--- src/rtl/processor_pkg.sv ---
// Shared constants for the fetch/decode/execute controller: opcode classes, state
// encodings, branch condition codes and ALU flag bit positions.
package processor_pkg;

  localparam int unsigned DATA_WIDTH = 16;

  localparam logic [3:0] CLASS_ALU = 4'b0001;
  localparam logic [3:0] CLASS_ROM = 4'b0011;
  localparam logic [3:0] CLASS_RAM = 4'b0100;
  localparam logic [3:0] CLASS_PC  = 4'b0111;

  localparam logic [15:0] HALT_WORD = 16'hFFFF;

  typedef enum logic [2:0] {
    StIdle    = 3'd0,
    StFetch   = 3'd1,
    StDecode  = 3'd2,
    StExec    = 3'd3,
    StMemWait = 3'd4,
    StHalt    = 3'd5,
    StFault   = 3'd6
  } state_e;

  localparam logic [3:0] COND_ALWAYS = 4'd0;
  localparam logic [3:0] COND_Z      = 4'd1;
  localparam logic [3:0] COND_NZ     = 4'd2;
  localparam logic [3:0] COND_C      = 4'd3;
  localparam logic [3:0] COND_N      = 4'd4;

  localparam int unsigned FLAG_Z = 0;
  localparam int unsigned FLAG_N = 1;
  localparam int unsigned FLAG_C = 2;
  localparam int unsigned FLAG_V = 3;

endpackage

--- src/rtl/branch_cond_verilog.sv ---
// Combinational branch condition evaluator: decides whether a PC-class instruction
// takes its branch given the condition code and the current ALU flags.
module branch_cond_verilog
  import processor_pkg::*;
(
  input  logic [3:0] cond,
  input  logic [3:0] flags,
  output logic       taken
);

  // V is carried on the flag bus but no condition code currently tests it.
  logic unused_v;
  assign unused_v = flags[FLAG_V];

  always_comb begin
    taken = 1'b0;
    case (cond)
      COND_ALWAYS: taken = 1'b1;
      COND_Z:      taken = flags[FLAG_Z];
      COND_NZ:     taken = ~flags[FLAG_Z];
      COND_C:      taken = flags[FLAG_C];
      COND_N:      taken = flags[FLAG_N];
      default:     taken = 1'b0;
    endcase
  end

endmodule

--- src/rtl/fde_controller_verilog.sv ---
// Fetch/decode/execute sequencer: latches instruction words, classifies them and drives
// PC, ALU and RAM strobes, with a bounded wait for RAM acknowledge.
module fde_controller_verilog #(
  parameter int unsigned DATA_WIDTH  = processor_pkg::DATA_WIDTH,
  parameter int unsigned RAM_TIMEOUT = 15
) (
  input  logic                  clk,
  input  logic                  reset,
  input  logic                  start,
  input  logic [DATA_WIDTH-1:0] rom_opcode,
  input  logic [DATA_WIDTH-1:0] rom_operand,
  input  logic [3:0]            alu_flags,
  input  logic                  ram_ack,
  output logic [DATA_WIDTH-1:0] ir_opcode,
  output logic [DATA_WIDTH-1:0] ir_operand,
  output logic                  pc_inc,
  output logic                  pc_load,
  output logic                  alu_en,
  output logic                  ram_req,
  output logic                  ram_we,
  output logic [1:0]            bus_sel,
  output logic [2:0]            state,
  output logic                  halted,
  output logic                  fault,
  output logic [DATA_WIDTH-1:0] instr_count
);
  import processor_pkg::*;

  localparam int unsigned CNT_W = $clog2(RAM_TIMEOUT + 1);

  state_e                state_q, state_d;
  logic [DATA_WIDTH-1:0] ir_opcode_q, ir_operand_q, instr_count_q;
  logic [CNT_W-1:0]      wait_cnt_q, wait_cnt_d;
  logic [3:0]            op_class;
  logic                  taken;

  assign op_class = ir_opcode_q[DATA_WIDTH-1 -: 4];

  branch_cond_verilog u_branch_cond (
    .cond  (ir_opcode_q[3:0]),
    .flags (alu_flags),
    .taken (taken)
  );

  always_comb begin
    state_d    = state_q;
    wait_cnt_d = '0;
    pc_inc     = 1'b0;
    pc_load    = 1'b0;
    alu_en     = 1'b0;
    ram_req    = 1'b0;
    ram_we     = 1'b0;
    bus_sel    = 2'b00;
    case (state_q)
      StIdle: begin
        if (start) state_d = StFetch;
      end
      StFetch: state_d = StDecode;
      StDecode: begin
        if (ir_opcode_q == DATA_WIDTH'(HALT_WORD)) begin
          state_d = StHalt;
        end else begin
          case (op_class)
            CLASS_ALU, CLASS_ROM, CLASS_PC: state_d = StExec;
            CLASS_RAM:                      state_d = StMemWait;
            default:                        state_d = StFault;
          endcase
        end
      end
      StExec: begin
        state_d = StFetch;
        case (op_class)
          CLASS_ALU: begin
            alu_en  = 1'b1;
            bus_sel = 2'b01;
            pc_inc  = 1'b1;
          end
          CLASS_ROM: pc_inc = 1'b1;
          CLASS_PC: begin
            pc_load = taken;
            pc_inc  = ~taken;
          end
          default: ;
        endcase
      end
      StMemWait: begin
        ram_req = 1'b1;
        bus_sel = 2'b10;
        ram_we  = ir_opcode_q[11];
        // An ack in the last permitted cycle still completes the transfer.
        if (ram_ack) begin
          pc_inc  = 1'b1;
          state_d = StFetch;
        end else if (wait_cnt_q == CNT_W'(RAM_TIMEOUT - 1)) begin
          state_d = StFault;
        end else begin
          wait_cnt_d = wait_cnt_q + CNT_W'(1);
        end
      end
      StHalt, StFault: ;
      default: state_d = StFault;
    endcase
  end

  always_ff @(posedge clk or posedge reset) begin
    if (reset) begin
      state_q       <= StIdle;
      wait_cnt_q    <= '0;
      ir_opcode_q   <= '0;
      ir_operand_q  <= '0;
      instr_count_q <= '0;
    end else begin
      state_q    <= state_d;
      wait_cnt_q <= wait_cnt_d;
      if (state_q == StFetch) begin
        ir_opcode_q  <= rom_opcode;
        ir_operand_q <= rom_operand;
      end
      if (pc_inc || pc_load) instr_count_q <= instr_count_q + DATA_WIDTH'(1);
    end
  end

  assign ir_opcode   = ir_opcode_q;
  assign ir_operand  = ir_operand_q;
  assign instr_count = instr_count_q;
  assign state       = state_q;
  assign halted      = (state_q == StHalt);
  assign fault       = (state_q == StFault);

endmodule

--- config.mk ---
export PLATFORM = ihp-sg13g2
export DESIGN_NAME = fde_controller_verilog
export DESIGN_NICKNAME = d
export VERILOG_FILES = /design/src/rtl/processor_pkg.sv /design/src/rtl/branch_cond_verilog.sv /design/src/rtl/fde_controller_verilog.sv
export SDC_FILE = /design/constraint.sdc
export NUM_CORES = 1
export LEC_CHECK = 0
export BUFFER_PORTS_ARGS = -buffer_cell sg13g2_buf_2
export CAP_MARGIN = 10
export CORE_UTILIZATION = 45
export DETAILED_ROUTE_END_ITERATION = 8
export PLACE_DENSITY = 0.76
export SLEW_MARGIN = 20
export SYNTH_ARGS = -nofsm -noshare
export SYNTH_HDL_FRONTEND = slang
export SYNTH_SLANG_ARGS = --single-unit
--- constraint.sdc ---
create_clock -name clk -period 2.1 [get_ports clk]
set_clock_uncertainty 0.15 [all_clocks]
set_input_delay 0.21 -clock clk [delete_from_list [all_inputs] [get_ports clk]]
set_output_delay 0.21 -clock clk [all_outputs]
set_load 0.005 [all_outputs]
==> flow_summary.toml, run 1 <==
[timing]
period_share_pct = 74.60
fanout_violations = 0
worst_pin_slew_ps = 394.1
final-setup-viol-count = 0
max_slew_margin_pct = 84.28
worst_slack_ps = 533.4
drv_slew = 0
hold_viol_final = 0
fin_crit_ps = 1567
rsz0062_at_grt = "false"
max_clock_freq_mhz = 638.3
tns_ps = 0
timing.hold.ws_ps = 22.65

[yosys]
yosysSeqAreaShare_pct = 55.58
synth_nets = 263
synth.avg_cell_area_sq_um = 21.74
synth_seq_cells = 55
syn-cell-area_sq_um = 4848
yosysWarnings = 1
postSynthCellCount = 223
yosysUniqueCellTypes = 31

[final_layout]
stdcell_area_sq_um = 5966
area_delta_synth_final_pct = 23.05
stdcell_count = 351
nNetsFinal = 392
antenna_cells = 0
layout-drive-gt1-share_pct = 33.90
final_util_pct = 56.64

[floorplanning]
die_area_sq_um = 19260
top_level_ports = 100
dieWidth_um = 138.8
die_y_um = 138.8
taps = 0
row_count = 27
start_util_pct = 46.03
core_area_sq_um = 10530

[clock_tree]
numCtsBuffers = 9
cts_max_level = 3
clk_path_buf_depth = 2
cts-root-buf = "buf_4"
cts.sinks = 55
cts_tree = "done"
clkTransAtPathRegs_ps = 50
clk_latency_ps = 230
post_cts_resized = 0

[power]
p_sw_mw = 0.2307
switching_share_pct = 12.89
pwr-share-seq_pct = 76.3
clockPowerShare_pct = 20.5
power.share.combinational_pct = 3.2
power.density_nw_per_um2 = 300.0
leakage_nw = 321.2
total_power_mw = 1.790
intPower_mw = 1.559
ir_drop_v = 0.002557

[worst_setup_path]
rr_startpoint = "state[0]"
reg2regPathDepth = 6
reg2reg_slack_ps = 570
cp-start-kind = "flip-flop"
required_ps = 1740
worstSetupEndpointType = "output pin"
worstPathArrival_ps = 1210
cp_max_fo = 8
worst-setup-path-type = "reg -> out"
timing.rr.end = "instr_count[12]"

[route]
wirelength_um = 9653
remaining_drc_errors = 0
ant_nets = 0
post_drt_wl_per_cell_um = 27.50
drt_iter0_markers = 110
dr.pass1.iters = 4
vias = 2021
post_drt_via_cell_ratio = 5.758

[grt]
grt_first_pass_wirelength_um = 14270
grt_overflow = 0
first_global_vias = 2095
grt_max_degree = 9
grt_usage_pct = 6.701
antenna_found_initial = 0

[hold_path]
min_to = "ir_opcode[13]"
hold_path.startpoint = "rom_opcode[13]"
min_path_type = "in -> reg"
hold_depth = 2

[placement]
dp_hpwl_um = 7642
dp.cells = 329
gp_congestion = 0.5459
pre_cts_ws_ps = 568.6
placed_cell_area_sq_um = 5634
port_buffers = 98

[run]
drv_cap = 0

[run_status]
outcome = "finished clean"
==> cell type report <==
cell class	count	area, sq um
fillers	563	4567
flip-flops and latches	55	2694
multi-input cells	146	1827
repair buffers	132	1265
clock buffers	9	130.6
inverters	8	43.55
clock inverters	1	5.443
==> how the worst max path moves through the flow <==
| stage | cells past startpoint | to | slack, ps | from |
|---|---|---|---|---|
| after floorplan | 1 | instr_count[0] | 570 | reset |
| after CTS | 6 | pc_inc | 510 | state[0] |
| after global placement | 6 | ir_opcode[12] | 610 | state[0] |
| after global routing | 6 | pc_inc | 380 | state[0] |
| after detailed placement | 6 | ir_opcode[12] | 570 | state[0] |
| final | 5 | pc_load | 530 | state[0] |
==> layer usage <==
layer,vias to the layer above,routed length [um],GRT usage [%]
Metal3,4,3830,9.480
Metal5,-,0,0
Metal1,1096,-,-
Metal2,921,5802,18.50
Metal4,0,20,0
==> critical path, cell delays in order, from the launching register on <==
cell and delay, ps:
dfrbpq_1 200, buf_1 160, nand3b_1 170, nor2_1 180
and4_1 200, buf_2 90
==> flip-flops by register name, summed over array words and instances (netlist names) <==
register / flops
instr_count: 16
ir_opcode: 16
wait_cnt_q: 4
ir_operand: 16
state: 3
==> cells in the final DEF (no fill, tap or decap), types with 2 or more instances in the layout <==
cell and instances:
buf_2 100, nor2_1 5, a21oi_1 8, buf_4 9
o21ai_1 8, and3_1 3, inv_1 9, a21oi_2 7
or4_1 2, nand3_1 9, nor4_1 3, nand2_1 7
a22oi_1 3, mux2_1 33, nor3_1 5, a221oi_1 2
buf_1 19, dlygate4sd3_1 12, dfrbpq_1 55, xor2_1 13
nand3b_1 2, and2_1 6, nor2b_1 6, and4_1 3
nand2b_1 4, nand4_1 12
==> logic make-up (layout without fill, tap and decap cells) <==
logic type / after synthesis / in the layout / synth area share, %
and+or+nand+nor: 70 / 70 / 14.52
DFF: 55 / 55 / 55.58
muxes: 33 / 33 / 12.35
AOI/OAI and AO/OA: 29 / 29 / 6.622
buffers and inverters: 22 / 150 / 6.737
xor gates and xnor gates: 14 / 14 / 4.192
==> power by group through the flow <==
stage	Clock (mW)	Sequential [mW]	Combinational, mW
after floorplan	0	1.39	0.0113
after global placement	0	1.38	0.0415
after detailed placement	0	1.38	0.0432
after CTS	0.379	1.37	0.0433
after global routing	0.412	1.36	0.0617
final	0.367	1.37	0.0574
==> Yosys cell counts, drive strengths merged <==
master / number / share of area [%]
nor2: 5 / 0.75
xor2: 13 / 3.9
a21o: 1 / 0.26
and3: 3 / 0.79
nand4: 12 / 2.7
or3: 1 / 0.26
a21oi: 15 / 3.6
nor3: 6 / 1.3
nor2b: 6 / 1.1
a221oi: 2 / 0.60
or4: 2 / 0.60
mux2: 33 / 12
a22oi: 3 / 0.67
nor4: 3 / 0.67
nand2b: 4 / 0.75
dfrbpq: 55 / 56
xnor2: 1 / 0.30
and2: 6 / 1.1
nand2: 7 / 1.0
o21ai: 8 / 1.5
and4: 4 / 1.2
inv: 8 / 0.90
buf: 14 / 5.8
nand3b: 2 / 0.52
nand3: 9 / 1.7
==> repair_timing <==
item                       in CTS  in global routing
setup buffers                   0                  0
setup endpoints to repair       0                  0
hold buffers                    0                 12
hold endpoints to repair        0                 12
(Power assumes the default switching activity.)
==> run 2, diff against run 1 <==
--- a/config.mk
+++ b/config.mk
@@ -9,7 +9,7 @@
 export CAP_MARGIN = 10
 export CORE_UTILIZATION = 45
 export DETAILED_ROUTE_END_ITERATION = 8
-export PLACE_DENSITY = 0.76
+export PLACE_DENSITY = 0.79
 export SLEW_MARGIN = 20
 export SYNTH_ARGS = -nofsm -noshare
 export SYNTH_HDL_FRONTEND = slang
==> constraint.sdc (replaced) <==
create_clock -name clk -period 1.25 [get_ports clk]
set_clock_uncertainty 0.15 [all_clocks]
set_input_delay 0.125 -clock clk [delete_from_list [all_inputs] [get_ports clk]]
set_output_delay 0.125 -clock clk [all_outputs]
set_load 0.005 [all_outputs]
==> flow_summary.toml, run 2 (synthesis results as in run 1) <==
[route]
drt_iter0_markers = 152
remaining_drc_errors = 0
ant_nets = 0
vias = 2334
post_drt_wl_per_cell_um = 27.86
post_drt_via_cell_ratio = 5.777
dr.pass1.iters = 4
wirelength_um = 11260

[run_status]
violations = "negative setup slack"
outcome = "finished with violations"

[timing]
timing.hold.ws_ps = 39.12
max_slew_margin_pct = 91.57
rsz0062_at_grt = "true"
max_clock_freq_mhz = 744.9
worst_slack_ps = -92.52
fin_crit_ps = 1343
fanout_violations = 0
hold_viol_final = 0
tns_ps = -471.6
drv_slew = 0
worst_pin_slew_ps = 211.3
period_share_pct = 107.4
final-setup-viol-count = 16

[floorplanning]
die_y_um = 138.8
die_area_sq_um = 19260
taps = 0
start_util_pct = 46.03
core_area_sq_um = 10530
dieWidth_um = 138.8
top_level_ports = 100
row_count = 27

[worst_setup_path]
crit_start = "ir_opcode[1]"
worstSetupEndpointType = "output pin"
worstPathArrival_ps = 1070
reg2reg_slack_ps = -40
cp_max_fo = 6
timing.rr.end = "instr_count[15]"
required_ps = 980
cp-start-kind = "flip-flop"
critical_path.endpoint = "pc_load"
reg2regPathDepth = 6
worst-setup-path-type = "reg -> out"
rr_startpoint = "state[2]"

[final_layout]
layout-drive-gt1-share_pct = 39.11
layout_common_cells = "buf_2, dfrbpq_1, mux2_1, dlygate4sd3_1, buf_1"
area_delta_synth_final_pct = 39.37
final_common_cell = "buf_2"
stdcell_count = 404
antenna_cells = 0
nNetsFinal = 445

[grt]
grt_max_degree = 9
grt_overflow = 0
first_global_vias = 2352
antenna_found_initial = 0
grt_first_pass_wirelength_um = 16830
grt_usage_pct = 7.924
metal2_usage_pct = 23.29
use_metal4_pct = 0
grtUsagemetal3_pct = 10.15
grt_busiest_layer = "Metal2"

[power]
leakage_nw = 293.6
ir_drop_v = 0.006340
power.density_nw_per_um2 = 452.8
total_power_mw = 3.060

[clock_tree]
clkTransAtPathRegs_ps = 50
numCtsBuffers = 9
cts_max_level = 3
cts_tree = "done"
clk_latency_ps = 240
clk_path_buf_depth = 2
cts.sinks = 55
cts-root-buf = "buf_4"

[hold_path]
hold_path.startpoint = "ram_ack"
min_path_type = "in -> reg"

[placement]
port_buffers = 98
dp.cells = 344
gp_congestion = 0.5450
dp_hpwl_um = 8104
pre_cts_ws_ps = -14.00

[run]
drv_cap = 0
run 2: changes by cell type in the layout (fill, tap and decap cells not counted), sizes merged:
cell / before / now
buf: 129 / 161
dlygate4sd3: 12 / 33
run 2: power by group:
part | switching, mW | internal [mW]
combinational | 0.0494 | 0.0934
clock | 0.353 | 0.268
sequential | 0 | 2.30
run 2: through the flow:
| step | instance area [sq um] | utilization, % |
|---|---|---|
| 2_1_floorplan | 4850 | - |
| 3_3_place_gp | 5795 | 55.02 |
| 3_5_place_dp | 5795 | 55.02 |
| 4_1_cts | 6595 | 62.62 |
| 5_1_grt | 6757 | 64.15 |
| 6_report | 6757 | 64.15 |
run 2: repair_timing:
action / CTS / global route
endpoints found under the hold margin: 34 / 0
setup buffers: 13 / 8
endpoints found under the setup margin: 11 / 38
hold buffers: 33 / 0
gates resized for setup: 11 / 23
pin swaps: 5 / 23
run 2: area by class of cell:
type | count | area (sq um)
fill | 493 | 3776
sequential | 55 | 2703
clock inverter | 1 | 5.443
inverter | 8 | 50.80
clock buffer | 9 | 130.6
timing repair buffer | 185 | 1980
multi-input combinational | 146 | 1887
run 2: worst min-delay path by stage:
stage	endpoint	slack, ps	cells after the start
4_1_cts	state[0]	10	3
3_5_place_dp	instr_count[8]	120	1
5_1_grt	state[0]	30	3
2_1_floorplan	ir_operand[10]	100	1
6_report	state[0]	40	3
3_3_place_gp	instr_count[15]	120	1
run 2: layer usage:
layer | wire length, um | share of wire (%) | up-vias
Metal5 | 0 | 0 | -
Metal3 | 4094 | 36 | 64
Metal4 | 336 | 3.0 | 0
Metal1 | - | - | 1213
Metal2 | 6825 | 61 | 1057
run 2: critical path: stages (launching register included):
cell	delay, ps
dfrbpq_2	220
nand3_1	120
a221oi_1	220
and4_1	180
buf_2	90
==> run 3, diff against run 2 <==
--- a/config.mk
+++ b/config.mk
@@ -7,6 +7,7 @@
 export LEC_CHECK = 0
 export BUFFER_PORTS_ARGS = -buffer_cell sg13g2_buf_2
 export CAP_MARGIN = 10
+export CORE_MARGIN = 20
 export CORE_UTILIZATION = 45
 export DETAILED_ROUTE_END_ITERATION = 8
 export PLACE_DENSITY = 0.79
==> flow_summary.toml, run 3 (synthesis results as in run 1) <==
[run_status]
outcome = "finished with violations"
violations = "negative setup slack"

[timing]
hold_viol_final = 0
max_clock_freq_mhz = 755.4
max_slew_margin_pct = 90.70
drv_slew = 0
timing.hold.ws_ps = 61.04
fanout_violations = 0
worst_slack_ps = -73.80
rsz0062_at_grt = "true"
fin_crit_ps = 1324
tns_ps = -209.2
period_share_pct = 105.9
final-setup-viol-count = 5
worst_pin_slew_ps = 233.1

[floorplanning]
top_level_ports = 100
dieWidth_um = 143.8
die_y_um = 143.8
start_util_pct = 47.80
row_count = 26
core_area_sq_um = 10140
taps = 0
die_area_sq_um = 20680

[route]
drt_iter0_markers = 96
vias = 2287
wirelength_um = 11480
post_drt_wl_per_cell_um = 28.41
post_drt_via_cell_ratio = 5.661
remaining_drc_errors = 0
ant_nets = 0
dr.pass1.iters = 4

[clock_tree]
clk_latency_ps = 240
clk_path_buf_depth = 2
cts-root-buf = "buf_4"
cts_tree = "done"
cts.sinks = 55
numCtsBuffers = 9
clkTransAtPathRegs_ps = 50
cts_max_level = 3

[final_layout]
final_common_cell = "buf_2"
layout-drive-gt1-share_pct = 40.59
final_util_pct = 67.14
antenna_cells = 0
area_delta_synth_final_pct = 40.46
layout_common_cells = "buf_2, dfrbpq_1, dlygate4sd3_1"
nNetsFinal = 445
stdcell_count = 404

[placement]
dp_hpwl_um = 8173
gp_congestion = 0.5443
port_buffers = 98
dp.cells = 345
pre_cts_ws_ps = -1.288

[grt]
metal2_usage_pct = 21.41
use_metal4_pct = 0
grtUsagemetal3_pct = 9.993
first_global_vias = 2328
grt_busiest_layer = "Metal2"
antenna_found_initial = 0
grt_first_pass_wirelength_um = 16720
grt_overflow = 0
grt_max_degree = 9
grt_usage_pct = 7.500

[power]
power.density_nw_per_um2 = 450.0
ir_drop_v = 0.003515
leakage_nw = 267.3

[worst_setup_path]
cp-start-kind = "flip-flop"
cp_max_fo = 4
worst-setup-path-type = "reg -> out"
worstSetupEndpointType = "output pin"
worstPathArrival_ps = 1050
required_ps = 980

[hold_path]
min_path_type = "in -> reg"

[run]
drv_cap = 0
## run 3: what timing repair did
| action | in CTS | in global routing |
|---|---|---|
| hold buffers | 33 | 1 |
| endpoints found under the hold margin | 34 | 1 |
| setup buffers | 8 | 7 |
| pin swaps | 4 | 10 |
| endpoints found under the setup margin | 14 | 17 |
| resized for setup | 14 | 21 |
## run 3: power breakdown
part           switching (mW)  total (mW)  internal, mW
logic                  0.0494       0.143        0.0939
clock network           0.358       0.626         0.268
registers                   0        2.29          2.29
## run 3: worst max-delay path, cell delays in order (launching register included)
cell and delay (ps):
dfrbpq_2 200, nand3b_1 130, buf_2 110, nor2_2 100, nand2_2 70, o21ai_1 90
buf_2 110
## run 3: final timing paths
kind	depth (start not counted)	startpoint	slack (ps)	endpoint
min	4	start	60	state[0]
max reg2reg	8	state[0]	0	instr_count[15]
min in group asynchronous	3	reset	380	ir_opcode[13]
max in group asynchronous	5	reset	210	ir_operand[14]
min reg2reg	1	instr_count[14]	140	instr_count[14]
max	6	state[2]	-70	pc_inc
## run 3: layout make-up
| cell class | count | area, sq um |
|---|---|---|
| clock buffers | 9 | 130.6 |
| clock inverters | 1 | 5.443 |
| fillers | 459 | 3333 |
| inverters | 8 | 47.17 |
| multi-input cells | 146 | 1911 |
| flip-flops and latches | 55 | 2702 |
| repair buffers | 185 | 2014 |
## run 3: routing by layer
metal	up-vias	routed length (um)
Metal5	-	19
Metal4	2	167
Metal3	35	4210
Metal2	1045	7081
Metal1	1205	-
## run 3: metrics by stage
stage          total power, mW  instance area, sq um
6_report                 3.065                  6809
5_1_grt                  3.138                  6809
4_1_cts                  3.071                  6632
3_5_place_dp             2.400                  5850
3_3_place_gp             2.397                  5850
2_1_floorplan            2.346                  4850
